<file path="src/rtl/axis_pkg.sv">
// ---------------------------------------------------------------------------
// axis_pkg
// Shared definitions for the AXI-Stream arbitration blocks.
//   IDLE / BUSY : arbiter FSM state encodings
//   CNT_W       : width of the optional per-source packet counters
//   clog2       : constant-evaluable ceiling log2, used to size grant indices
// ---------------------------------------------------------------------------
package axis_pkg;

  localparam logic [0:0] IDLE = 1'b0;
  localparam logic [0:0] BUSY = 1'b1;

  localparam int CNT_W = 32;

  // Smallest r such that 2**r >= value (returns 0 for value <= 1).
  function automatic int clog2(input int value);
    int r;
    r = 0;
    for (int i = 0; i < 31; i++) begin
      if ((32'sd1 <<< i) < value) begin
        r = i + 1;
      end else begin
        r = r;
      end
    end
    return r;
  endfunction

endpackage

</file>
<file path="src/rtl/rr_pick.sv">
// ---------------------------------------------------------------------------
// rr_pick
// Combinational round-robin selector. Searches req starting one position
// after last_ptr and wrapping modulo NUM_SRC; reports the first hit.
// Ports:
//   req      in   NUM_SRC  request vector
//   last_ptr in   IDW      index that won most recently (lowest priority now)
//   any      out  1        at least one request is set
//   idx      out  IDW      winning index (0 when any=0)
// ---------------------------------------------------------------------------
module rr_pick
  import axis_pkg::*;
#(
  parameter int NUM_SRC = 4,
  parameter int IDW     = clog2(NUM_SRC)
) (
  input  logic [NUM_SRC-1:0] req,
  input  logic [IDW-1:0]     last_ptr,
  output logic               any,
  output logic [IDW-1:0]     idx
);

  logic [IDW-1:0] cand;

  // Walk offsets from farthest to nearest so the nearest requester after
  // last_ptr is the value left standing when the loop finishes.
  always_comb begin
    any  = 1'b0;
    idx  = {IDW{1'b0}};
    cand = {IDW{1'b0}};
    for (int k = NUM_SRC; k >= 1; k--) begin
      cand = IDW'((int'(last_ptr) + k) % NUM_SRC);
      if (req[cand]) begin
        any = 1'b1;
        idx = cand;
      end else begin
        idx = idx;
      end
    end
  end

endmodule

</file>
<file path="src/rtl/axis_rr_arbiter.sv">
// ---------------------------------------------------------------------------
// axis_rr_arbiter
// Packet-aware round-robin arbiter merging NUM_SRC AXI-Stream masters onto
// one AXI-Stream output. A grant is held from the first beat through the
// tlast beat, so packets never interleave. One idle (arbitration) cycle is
// spent between packets; while BUSY the granted source is passed through
// combinationally with zero latency.
//
// Optional feature macro: AXIS_ARB_STATS_EN adds per-source 32-bit packet
// counters on port pkt_cnt (counter i at bits [i*32 +: 32]).
//
// Ports:
//   clk            in   1                  clock, posedge
//   rst            in   1                  synchronous reset, active-high
//   s_axis_tdata   in   NUM_SRC*DATAWIDTH  source i at [i*DATAWIDTH +: DATAWIDTH]
//   s_axis_tvalid  in   NUM_SRC            per-source valid
//   s_axis_tlast   in   NUM_SRC            per-source end of packet
//   s_axis_tready  out  NUM_SRC            per-source ready, one-hot or zero
//   m_axis_tdata   out  DATAWIDTH          merged data
//   m_axis_tvalid  out  1                  merged valid
//   m_axis_tlast   out  1                  merged last
//   m_axis_tid     out  IDW                index of granted source
//   m_axis_tready  in   1                  downstream ready
//   pkt_cnt        out  NUM_SRC*32         (AXIS_ARB_STATS_EN only)
// ---------------------------------------------------------------------------
module axis_rr_arbiter
  import axis_pkg::*;
#(
  parameter int DATAWIDTH = 64,
  parameter int NUM_SRC   = 4,
  parameter int IDW       = clog2(NUM_SRC)
) (
  input  logic                           clk,
  input  logic                           rst,
  input  logic [NUM_SRC*DATAWIDTH-1:0]   s_axis_tdata,
  input  logic [NUM_SRC-1:0]             s_axis_tvalid,
  input  logic [NUM_SRC-1:0]             s_axis_tlast,
  output logic [NUM_SRC-1:0]             s_axis_tready,
  output logic [DATAWIDTH-1:0]           m_axis_tdata,
  output logic                           m_axis_tvalid,
  output logic                           m_axis_tlast,
  output logic [IDW-1:0]                 m_axis_tid,
  input  logic                           m_axis_tready
`ifdef AXIS_ARB_STATS_EN
  ,
  output logic [NUM_SRC*CNT_W-1:0]       pkt_cnt
`endif
);

  logic [0:0]           state;
  logic [IDW-1:0]       grant;
  logic [IDW-1:0]       last_ptr;
  logic                 pick_any;
  logic [IDW-1:0]       pick_idx;
  logic                 last_beat;
  logic [DATAWIDTH-1:0] src_data [NUM_SRC];

  // Unpacked view of the flat data bus so the output mux indexes by grant.
  for (genvar g = 0; g < NUM_SRC; g++) begin : g_unpack
    assign src_data[g] = s_axis_tdata[g*DATAWIDTH +: DATAWIDTH];
  end

  rr_pick #(
    .NUM_SRC (NUM_SRC),
    .IDW     (IDW)
  ) u_pick (
    .req      (s_axis_tvalid),
    .last_ptr (last_ptr),
    .any      (pick_any),
    .idx      (pick_idx)
  );

  // Final handshake of the granted packet; ends the grant.
  assign last_beat = (state == BUSY) & s_axis_tvalid[grant] & m_axis_tready
                     & s_axis_tlast[grant];

  // Arbitration FSM: pick in IDLE, hold the grant in BUSY until tlast.
  always_ff @(posedge clk) begin
    if (rst) begin
      state    <= IDLE;
      grant    <= {IDW{1'b0}};
      last_ptr <= IDW'(NUM_SRC - 1);
    end else begin
      case (state)
        IDLE: begin
          if (pick_any) begin
            grant <= pick_idx;
            state <= BUSY;
          end
        end
        BUSY: begin
          if (last_beat) begin
            last_ptr <= grant;
            state    <= IDLE;
          end
        end
        default: begin
          state <= IDLE;
        end
      endcase
    end
  end

  // Output pass-through; tvalid depends only on state and source valid,
  // never on m_axis_tready.
  always_comb begin
    m_axis_tdata = src_data[grant];
    m_axis_tlast = s_axis_tlast[grant];
    m_axis_tid   = grant;
    if (state == BUSY) begin
      m_axis_tvalid = s_axis_tvalid[grant];
      s_axis_tready = {{(NUM_SRC-1){1'b0}}, m_axis_tready} << grant;
    end else begin
      m_axis_tvalid = 1'b0;
      s_axis_tready = {NUM_SRC{1'b0}};
    end
  end

`ifdef AXIS_ARB_STATS_EN
  logic [CNT_W-1:0] cnt [NUM_SRC];

  // Per-source completed-packet counters; wrap naturally at 2^32.
  always_ff @(posedge clk) begin
    if (rst) begin
      for (int i = 0; i < NUM_SRC; i++) begin
        cnt[i] <= {CNT_W{1'b0}};
      end
    end else begin
      for (int i = 0; i < NUM_SRC; i++) begin
        if (last_beat && (grant == IDW'(i))) begin
          cnt[i] <= cnt[i] + {{(CNT_W-1){1'b0}}, 1'b1};
        end
      end
    end
  end

  for (genvar g = 0; g < NUM_SRC; g++) begin : g_cnt_pack
    assign pkt_cnt[g*CNT_W +: CNT_W] = cnt[g];
  end
`endif

endmodule

</file>
<file path="config.mk">
export PLATFORM = asap7
export DESIGN_NAME = axis_rr_arbiter
export DESIGN_NICKNAME = d
export VERILOG_FILES = /design/src/rtl/axis_pkg.sv /design/src/rtl/rr_pick.sv /design/src/rtl/axis_rr_arbiter.sv
export SDC_FILE = /design/constraint.sdc
export NUM_CORES = 1
export LEC_CHECK = 0
export ABC_AREA = 0
export BUFFER_PORTS_ARGS = -buffer_cell BUFx2_ASAP7_75t_R
export CAP_MARGIN = 25
export CORE_MARGIN = 1
export CORE_UTILIZATION = 43
export CORNER = TC
export CTS_CLUSTER_DIAMETER = 5
export CTS_CLUSTER_SIZE = 20
export DETAILED_ROUTE_END_ITERATION = 8
export PLACE_DENSITY = 0.9
export SYNTH_ARGS = -nofsm -noshare
export SYNTH_HDL_FRONTEND = slang
export SYNTH_SLANG_ARGS = --single-unit
</file>
<file path="constraint.sdc">
# times in ps, capacitances in fF
create_clock -name clk -period 440 [get_ports clk]
set_input_delay 22 -clock clk [delete_from_list [all_inputs] [get_ports clk]]
set_output_delay 22 -clock clk [all_outputs]
set_load 0.5 [all_outputs]
</file>
==> results.md, run 1 <==
* Worst Reg-to-Reg Cells at 5
* RSZ-0062 raised after global routing: no
* Synthesized area per cell at between 0.09 and 0.1 um2
* CTS root buffer: BUFx2
* Min-delay src: rst
* TritonCTS clock tree: done
* Maximum vdd drop at 1440 uV
* CTS Buf Count at 3
* Hold Path Cell Cnt at 2
* Endpoint class of the critical path: primary output
* Most frequent cells in the layout: BUFx2 (341), AO21x1 (136), AND2x2 (131), OR2x2 (66), OA21x2 (66)
* Nets at 1060
* Row cnt at 37
* TNS Setup at 0 ps
* DIE AREA at between 100 and 150 um2
* Post-synthesis sequential area ratio at 3.29%
* Crit path cell chain: INVx3 -> BUFx6f -> AO21x1 -> OR2x2 -> OA21x2 -> BUFx2
* Cell taking the most area after synthesis: AO21x1
* Largest net degree at the start of global routing at 86
* Post-synth top area share at ~27%
* Post-detail-place hpwl at 1490 um
* Max Used Layer: M5
* Tcrit/Tclk final at between 90% and 100%
* Crit path kind: reg2out
* Die Ht at 12.2 um
* CORE AREA at 101 um2
* First-pass GRT wire length at 2700 um
* Postcts setup bufs at 0
* Hold EP: state
* Layout cell share with drive strength beyond 1 at between 70% and 80%
* Routed length on M3 at 720 um
* Mapped cell area at roughly 44 um2
* Reg2reg end: last_ptr[0]
* Area growth syn-to-layout at 55.4%
* Static leakage power at around 64 nW
* # DRC at 0
* Hold-fix buffer count after cts at 0
* Die width at 12.2 um
* P per Cell Area at 3940 mW/mm2
* Max-cap violations at 0
* Clock Skew at 2.84 ps
* Worst-Skew Late Latency at 37 ps
* Worst path slowest cell: DFFHQNx3
* Port bufs at 338
* Io pins at around 340
* Clk pin slew, worst setup/hold paths at about 15 ps
* Total iterations of the first detailed-routing run at 3
* Buf+Inv Stages, Crit Path at 3
* Synth area leaders: AO21x1 (27%), AND2x2 (26%), OA21x2 (15%), OR2x2 (13%), BUFx2 (6.9%)
* Synth Flop Type: DFFHQNx1
* Fin. max-slew vios at 0
* Vias in the first global route at 5556
* Crit Path Max Fanout at 85
* Register bit total from synthesis at 5
* Via density at 6.59
* Startpoint types: flip-flop
* Worst-Margin Slew at 182 ps
* Family with the most delay on the worst path: flip-flops
* Yosys warning total at 1
* Status: completed
* Inst Count DP at 862
* Sink Count at 5
* Final hold vios at 0
* Worst EP required at 418 ps
* Starting DRT DRC Count at 116
* CP max stage delay at 116 ps
* Most common cell after layout, fill and taps aside: BUFx2
* Arrival @ worst endpoint at 379 ps
* Gr usage total at 13.9%
* Wl on M2 at 503 um
* Non-Filler Instances at ~870
* Post-synthesis net count at between 700 and 800
* CTS resizes at 0
* FFs w/ async S/R, synth at 0%
* Initial Util at 44.0%
* Clk buf depth at 2
* DR vias at 5705
* Final setup vio count at 0
* Max_slew headroom at a little over two fifths
* Peak Freq at 2.49 GHz
* Post-synthesis cell type count at 22
* GR Overflow Total at 0
* Wirelength per Cell at just over 2 um
* Tmin final at 401 ps
* Critical path startpoint: m_axis_tid[0]
* Worst Hold Class: in2reg
* Post-route ant nets at 0
* H-tree depth at 1
* Routed length on M4 at 333 um
* Routed wire length at 1760 um
* Gp weighted congestion at around 0.57
* R2R Path Start: m_axis_tid[0]
* Worst R2R Setup Slack at 135 ps
* Cells after synthesis at 488
* Antenna diodes at 0
per-stage QoR:
stage / util (%) / hold slack [ps] / worst slack (ps) / instance area, um2 / power (mW)
6_report: 68.4 / 5.75 / 38.5 / 69.0 / 0.272
5_1_grt: 68.4 / 6.25 / 43.5 / 69.0 / 0.283
4_1_cts: 68.4 / 5.07 / 72.7 / 69.0 / 0.272
3_5_place_dp: 67.9 / 47.1 / 113 / 68.5 / 0.249
3_3_place_gp: 67.9 / 45.2 / 118 / 68.5 / 0.246
2_1_floorplan: - / 42.8 / 212 / 44.4 / 0.170
logic make-up (layout without fill, tap and decap cells):
kind of cell / after synthesis / in the layout / share of synthesized area (%)
AO/OA/AOI/OAI: 214 / 214 / 45.1
flip-flops: 5 / 5 / 3.29
buffers and inverters: 53 / 357 / 8.57
AND/OR/NAND/NOR: 216 / 216 / 43.0
per-layer routing:
metal | up-vias | GRT usage (%)
M7 | - | 0
M6 | 0 | 0
M5 | 0 | 7.98
M4 | 191 | 7.95
M3 | 567 | 25.4
M2 | 2696 | 27.5
M1 | 2251 | -
final cells by class:
class	count	area [um2]
multi-input combinational	430	39.1
fill	583	31.9
clock buffer	4	0.423
tap	74	2.16
sequential	5	1.50
inverter	8	0.394
timing repair buffer	345	25.4
worst reg2reg max path: cells and delay by family (launching register included):
| family | cells | stage delay (ps) |
|---|---|---|
| flops | 1 | 119 |
| compound gates | 3 | 95 |
| simple gates | 2 | 82 |
state kept, by name, indices dropped and copies added, names as in the netlist:
register / count
state: 1
m_axis_tid: 2
last_ptr: 2
cells in the mapped netlist (3+ instances only):
| library cell | instances |
|---|---|
| BUFx2 | 42 |
| AND2x2 | 131 |
| INVx1 | 7 |
| AO32x1 | 3 |
| NAND2x1 | 5 |
| OR2x2 | 66 |
| NOR2x1 | 4 |
| OA21x2 | 66 |
| OA211x2 | 3 |
| DFFHQNx1 | 5 |
| AO21x1 | 136 |
| AND3x1 | 5 |
power breakdown:
| part | leakage, nW | internal (mW) | switching (mW) |
|---|---|---|---|
| Combinational | 62.1 | 0.150 | 0.0789 |
| Clock | 0.512 | 0.0164 | 0.00630 |
| Sequential | 1.26 | 0.0152 | 0.00535 |
worst max path at each step:
stage | endpoint | slack [ps] | cells after the start
floorplan | m_axis_tdata[55] | 212 | 6
global placement | m_axis_tdata[1] | 118 | 6
detailed placement | m_axis_tdata[1] | 113 | 6
CTS | m_axis_tdata[1] | 73 | 6
global route | m_axis_tdata[1] | 44 | 6
finish | m_axis_tdata[1] | 39 | 6
Power figures use the tool's default switching activity.
==> run 2: changes to the inputs <==
--- a/config.mk
+++ b/config.mk
@@ -6,8 +6,8 @@
 export NUM_CORES = 1
 export LEC_CHECK = 0
 export ABC_AREA = 0
-export BUFFER_PORTS_ARGS = -buffer_cell BUFx2_ASAP7_75t_R
-export CAP_MARGIN = 25
+export BUFFER_PORTS_ARGS = -buffer_cell BUFx4_ASAP7_75t_R
+export CAP_MARGIN = 10
 export CORE_MARGIN = 1
 export CORE_UTILIZATION = 43
 export CORNER = TC
==> run 2 against run 1 <==
Worst hold slack improved by 2.0 ps; highest routed layer unchanged; first-iteration DRC count rose by 47%; final cell count did not move; sequential cell count did not move; core utilization rose by 9.7 points; clock-buffer cell count did not move; worst setup slack improved by 38 ps; wire length rose by 7.0%.
==> results.md, run 2 (same netlist as run 1, synthesis figures left out) <==
* Status: completed
* Clock share of power at under 10%
* Fin. max-slew vios at 0
* Worst Hold Class: in2reg
* Cell internal pwr at 217 uW
* Io pins at approximately 340
* Max_slew headroom at 42.9%
* Tcrit/Tclk final at approximately 83%
* Sequential share of power at 5.4%
* Final worst setup slack at approximately 76 ps
* Starting DRT DRC Count at 171
* Startpoint types: flip-flop
* Final setup vio count at 0
* Die Ht at 12.2 um
* Via density at 6.64
* RSZ-0062 raised after global routing: no
* Peak Freq at 2.75 GHz
* Static leakage power at 81.3 nW
* CTS root buffer: BUFx2
* Nets at 1060
* Total iterations of the first detailed-routing run at 3
* Port bufs at ~340
* Antenna diodes at 0
* Crit path kind: reg2out
* Non-Filler Instances at around 870
* Final hold slack at 7.72 ps
* Net switching power at 90.3 uW
* DR vias at 5751
* Initial Util at 44.0%
* Vias in the first global route at roughly 5500
* Clock Skew at roughly 1.8 ps
* Worst slack at placement at 114 ps
* GR Overflow Total at 0
* DIE AREA at 148 um2
* First-pass GRT wire length at 2830 um
* Clk buf depth at 2
* Worst-Margin Slew at 183 ps
* # DRC at 0
* H-tree depth at 1
* Final hold vios at 0
* Most frequent cells in the layout: BUFx4 (338), AO21x1 (136), AND2x2 (131), OR2x2 (66), OA21x2 (66)
* Hold-fix buffer count after cts at 0
* CORE AREA at between 100 and 150 um2
* Sink Count at 5
* Tmin final at roughly 360 ps
* Comb power frac at 89.8%
* Post-route ant nets at 0
* P per Cell Area at 3900 mW/mm2
* Routed wire length at 1880 um
* Worst EP required at 418 ps
* CTS Buf Count at 3
* Layout cell share with drive strength beyond 1 at 78.5%
* Max-cap violations at 0
* Endpoint class of the critical path: primary output
* Clk pin slew, worst setup/hold paths at 13 ps
* Postcts setup bufs at 0
* Gr usage total at 14.9%
* Row cnt at 37
* Most common cell after layout, fill and taps aside: BUFx4
* CTS resizes at 0
* Sw frac at 29.4%
* Worst-Skew Late Latency at 36 ps
* Arrival @ worst endpoint at 342 ps
* Largest net degree at the start of global routing at roughly 140
* TNS Setup at 0 ps
* Crit Path Max Fanout at 138
* Wirelength per Cell at 2.17 um
* Maximum vdd drop at 1530 uV
* Die width at ~12 um
* Post-detail-place hpwl at roughly 1600 um
* Area growth syn-to-layout at 77.4%
* Inst Count DP at 862
* Fill count at 573
* Gp weighted congestion at 0.577
* TritonCTS clock tree: done
## run 2: changes by cell type in the layout (fill, tap and decap cells not counted)
cell,previous run,this run
BUFx2,341,4
BUFx3,5,4
BUFx10,1,0
BUFx6f,2,3
BUFx4,0,338
## run 2: cell type report
type	count	area (um2)	area share (%)
Clock buffer	4	0.292	0.370
Sequential cell	5	1.50	1.91
Multi-Input combinational cell	430	39.1	49.7
Timing Repair Buffer	345	35.3	44.8
Inverter	8	0.394	0.500
Tap cell	74	2.16	2.74
## run 2: final timing paths
check | from | end | slack (ps) | cells after the start
max | m_axis_tid[0] | m_axis_tdata[58] | 76 | 6
min reg2reg | state | state | 80 | 2
min | rst | state | 8 | 2
max reg2reg | m_axis_tid[0] | last_ptr[0] | 87 | 6
## run 2: worst max-delay path: stages (launching register included)
cell	delay, ps
DFFHQNx3	74
BUFx6f	54
AND2x2	53
AO21x1	23
OR2x2	23
OA21x2	17
BUFx4	26
## run 2: power groups by stage
stage                     Sequential (mW)  Combinational, mW  Clock (mW)
final                              0.0166              0.276      0.0147
after global routing               0.0167              0.287      0.0155
after CTS                          0.0166              0.277      0.0148
after detailed placement           0.0169              0.276           0
after global placement             0.0169              0.273           0
after floorplan                    0.0166              0.153           0
## run 2: routing by layer
metal,track usage (%),vias up,wire length [um]
M7,0,-,0
M6,0,0,0
M5,7.87,0,202
M4,11.4,211,374
M3,27.2,575,767
M2,27.6,2714,537
M1,-,2251,-
## run 2: metrics by stage
step	util, %	instance area (um2)	total power [mW]
5_1_grt	78.1	78.7	0.319
3_3_place_gp	77.8	78.5	0.290
3_5_place_dp	77.8	78.5	0.293
4_1_cts	78.1	78.7	0.308
2_1_floorplan	-	44.4	0.170
6_report	78.1	78.7	0.307
==> run 3: changes to the inputs <==
--- a/config.mk
+++ b/config.mk
@@ -9,12 +9,12 @@
 export BUFFER_PORTS_ARGS = -buffer_cell BUFx4_ASAP7_75t_R
 export CAP_MARGIN = 10
 export CORE_MARGIN = 1
-export CORE_UTILIZATION = 43
+export CORE_UTILIZATION = 36
 export CORNER = TC
 export CTS_CLUSTER_DIAMETER = 5
 export CTS_CLUSTER_SIZE = 20
 export DETAILED_ROUTE_END_ITERATION = 8
-export PLACE_DENSITY = 0.9
+export PLACE_DENSITY = 0.8
 export SYNTH_ARGS = -nofsm -noshare
 export SYNTH_HDL_FRONTEND = slang
 export SYNTH_SLANG_ARGS = --single-unit
==> constraint.sdc (replaced) <==
# times in ps, capacitances in fF
create_clock -name clk -period 300 [get_ports clk]
set_input_delay 15 -clock clk [delete_from_list [all_inputs] [get_ports clk]]
set_output_delay 15 -clock clk [all_outputs]
set_load 0.5 [all_outputs]
==> run 3 against run 2 <==
The run now ends with setup timing unresolved; core utilization down 9.9 points; sequential share of layout area down 0.064 points; via count up 1.8%; largest power group unchanged; critical path type unchanged; die area up 16%; wire length up 6.3%; final cell count up 1.8%; critical endpoint is now m_axis_tdata[45]; register-to-register slack worse by 59 ps.
==> results.md, run 3 (same netlist as run 1, synthesis figures left out) <==
* CTS Buf Count at 3
* R2R Path Start: m_axis_tid[0]
* H-tree depth at 1
* Buf+Inv Stages, Crit Path at 3
* Startpoint types: flip-flop
* Tmin final at 301 ps
* Routed length on M4 at 386 um
* # DRC at 0
* Initial Util at 37.1%
* Peak Freq at 3.32 GHz
* Via density at 6.64
* Arrival @ worst endpoint at 286 ps
* Clk buf depth at 2
* CP max stage delay at 79 ps
* Gp weighted congestion at 0.584
* Tcrit/Tclk final at 100%
* Worst Reg-to-Reg Cells at 7
* DIE AREA at 172 um2
* First-pass GRT wire length at between 2000 and 3000 um
* Crit Path Max Fanout at 47
* Endpoint class of the critical path: primary output
* Worst R2R Setup Slack at approximately 28 ps
* Gr usage total at 13.2%
* Row cnt at 40
* Hold EP: state
* RSZ-0062 raised after global routing: yes
* Wirelength per Cell at 2.27 um
* Nets at 1070
* Max_slew headroom at 61.6%
* Clock Skew at roughly 1.1 ps
* Die width at 13.1 um
* Min-delay src: rst
* Reg2reg end: last_ptr[0]
* Sink Count at 5
* Wl on M2 at ~580 um
* Status: finished with violations
* Io pins at between 300 and 400
* Area growth syn-to-layout at 83.6%
* Routed wire length at about 2000 um
* Sequential share of power at 5.2%
* Comb power frac at 88.8%
* Worst-Skew Late Latency at 45 ps
* Crit path cell chain: INVx2 -> BUFx4f -> OA21x2 -> BUFx4
* Fin. max-slew vios at 0
* Cell internal pwr at around 340 uW
* Die Ht at 13.1 um
* Clock share of power at 6.0%
* Family with the most delay on the worst path: buffers and inverters
* P per Cell Area at around 6000 mW/mm2
* Port bufs at 338
* Most frequent cells in the layout: BUFx4 (340), AO21x1 (136), AND2x2 (129), OR2x2 (66), OA21x2 (66)
* Most common cell after layout, fill and taps aside: BUFx4
* Max-cap violations at 0
* Antenna diodes at 0
* CTS root buffer: BUFx4
* Final setup vio count at 17
* Worst EP required at approximately 290 ps
* Largest net degree at the start of global routing at 52
* Total iterations of the first detailed-routing run at 3
* Final hold vios at 0
* Vias in the first global route at 5561
* DR vias at 5853
* Crit path kind: reg2out
* Layout cell share with drive strength beyond 1 at 78.8%
* Final worst setup slack at -1.43 ps
* GR Overflow Total at 0
* Final hold slack at between 9 and 10 ps
* Worst Hold Class: in2reg
* CORE AREA at approximately 120 um2
* Clk pin slew, worst setup/hold paths at 11 ps
* TritonCTS clock tree: done
* Maximum vdd drop at 2860 uV
* Hold Path Cell Cnt at 3
* Routed length on M3 at ~800 um
* Starting DRT DRC Count at 115
* Worst-Margin Slew at 123 ps
* Worst slack at placement at about 22 ps
* Violated checks: setup timing
* Post-route ant nets at 0
* Post-detail-place hpwl at ~1600 um
* Sw frac at between 20 and 30%
* Worst path slowest cell: DFFHQNx2
* Static leakage power at 86.5 nW
* Net switching power at between 100 and 150 uW
## run 3: changes by cell type in the layout (fill, tap and decap cells not counted)
cell     before  now
BUFx8         0    1
BUFx10        0    1
BUFx2         4    2
BUFx12f       0    5
BUFx4f        0    4
INVx3         1    0
INVx5         0    1
AND2x2      131  129
BUFx6f        3    0
AND2x4        0    2
BUFx16f       0    2
BUFx4       338  340
## run 3: how the worst max path moves through the flow
stage                  start  cells after the start  slack (ps)                to
3_5_place_dp   m_axis_tid[0]                      6          22  m_axis_tdata[42]
4_1_cts        m_axis_tid[0]                      7         0.4   m_axis_tdata[2]
2_1_floorplan  m_axis_tid[0]                      6          76       last_ptr[0]
6_report       m_axis_tid[1]                      4          -1  m_axis_tdata[45]
3_3_place_gp   m_axis_tid[0]                      6          24  m_axis_tdata[40]
5_1_grt        m_axis_tid[0]                      7          -7  m_axis_tdata[42]
## run 3: tightest hold or removal path: cells and delay by family
kind	cells	cell delay, ps
AOI/OAI and AO/OA	1	11
buffers and inverters	2	40
## run 3: what timing repair did
action	4_1_cts	5_1_grt
gates cloned	3	1
endpoints found under the setup margin	64	65
hold endpoints to repair	1	0
setup buffers	3	0
pin swaps	0	0
gates resized for setup	14	10
hold buffers	1	0
## run 3: layout make-up
cell class,instances,area [um2]
well taps,80,2.33
multi-input cells,430,39.2
inverters,8,0.423
fillers,717,38.1
clock buffers,4,0.379
repair buffers,355,37.6
flip-flops and latches,5,1.50
## run 3: per-stage QoR
step                std cells  utilization [%]  total power, mW  setup TNS, ps  cell area [um2]
floorplan                 488                -            0.249              0             44.4
global placement          870             66.1            0.429              0             79.0
detailed placement        870             66.1            0.432              0             79.0
CTS                       881             67.7            0.476              0             80.9
global route              882             68.2            0.497           -209             81.5
finish                    882             68.2            0.478          -10.5             81.5
## run 3: layer usage
layer  vias to the layer above  part of all wire, %  track usage, %
M6                           0                    0               0
M3                         577                   40            24.1
M5                           2                   12            6.85
M4                         209                   19            7.70
M7                           -                    0               0
M2                        2794                   29            26.6
M1                        2271                    -               -
## run 3: power groups by stage
stage	Clock (mW)	Sequential [mW]	Combinational, mW
after floorplan	0	0.0243	0.225
after global placement	0	0.0259	0.403
after detailed placement	0	0.0260	0.406
after CTS	0.0291	0.0247	0.422
after global routing	0.0303	0.0248	0.442
final	0.0289	0.0248	0.425
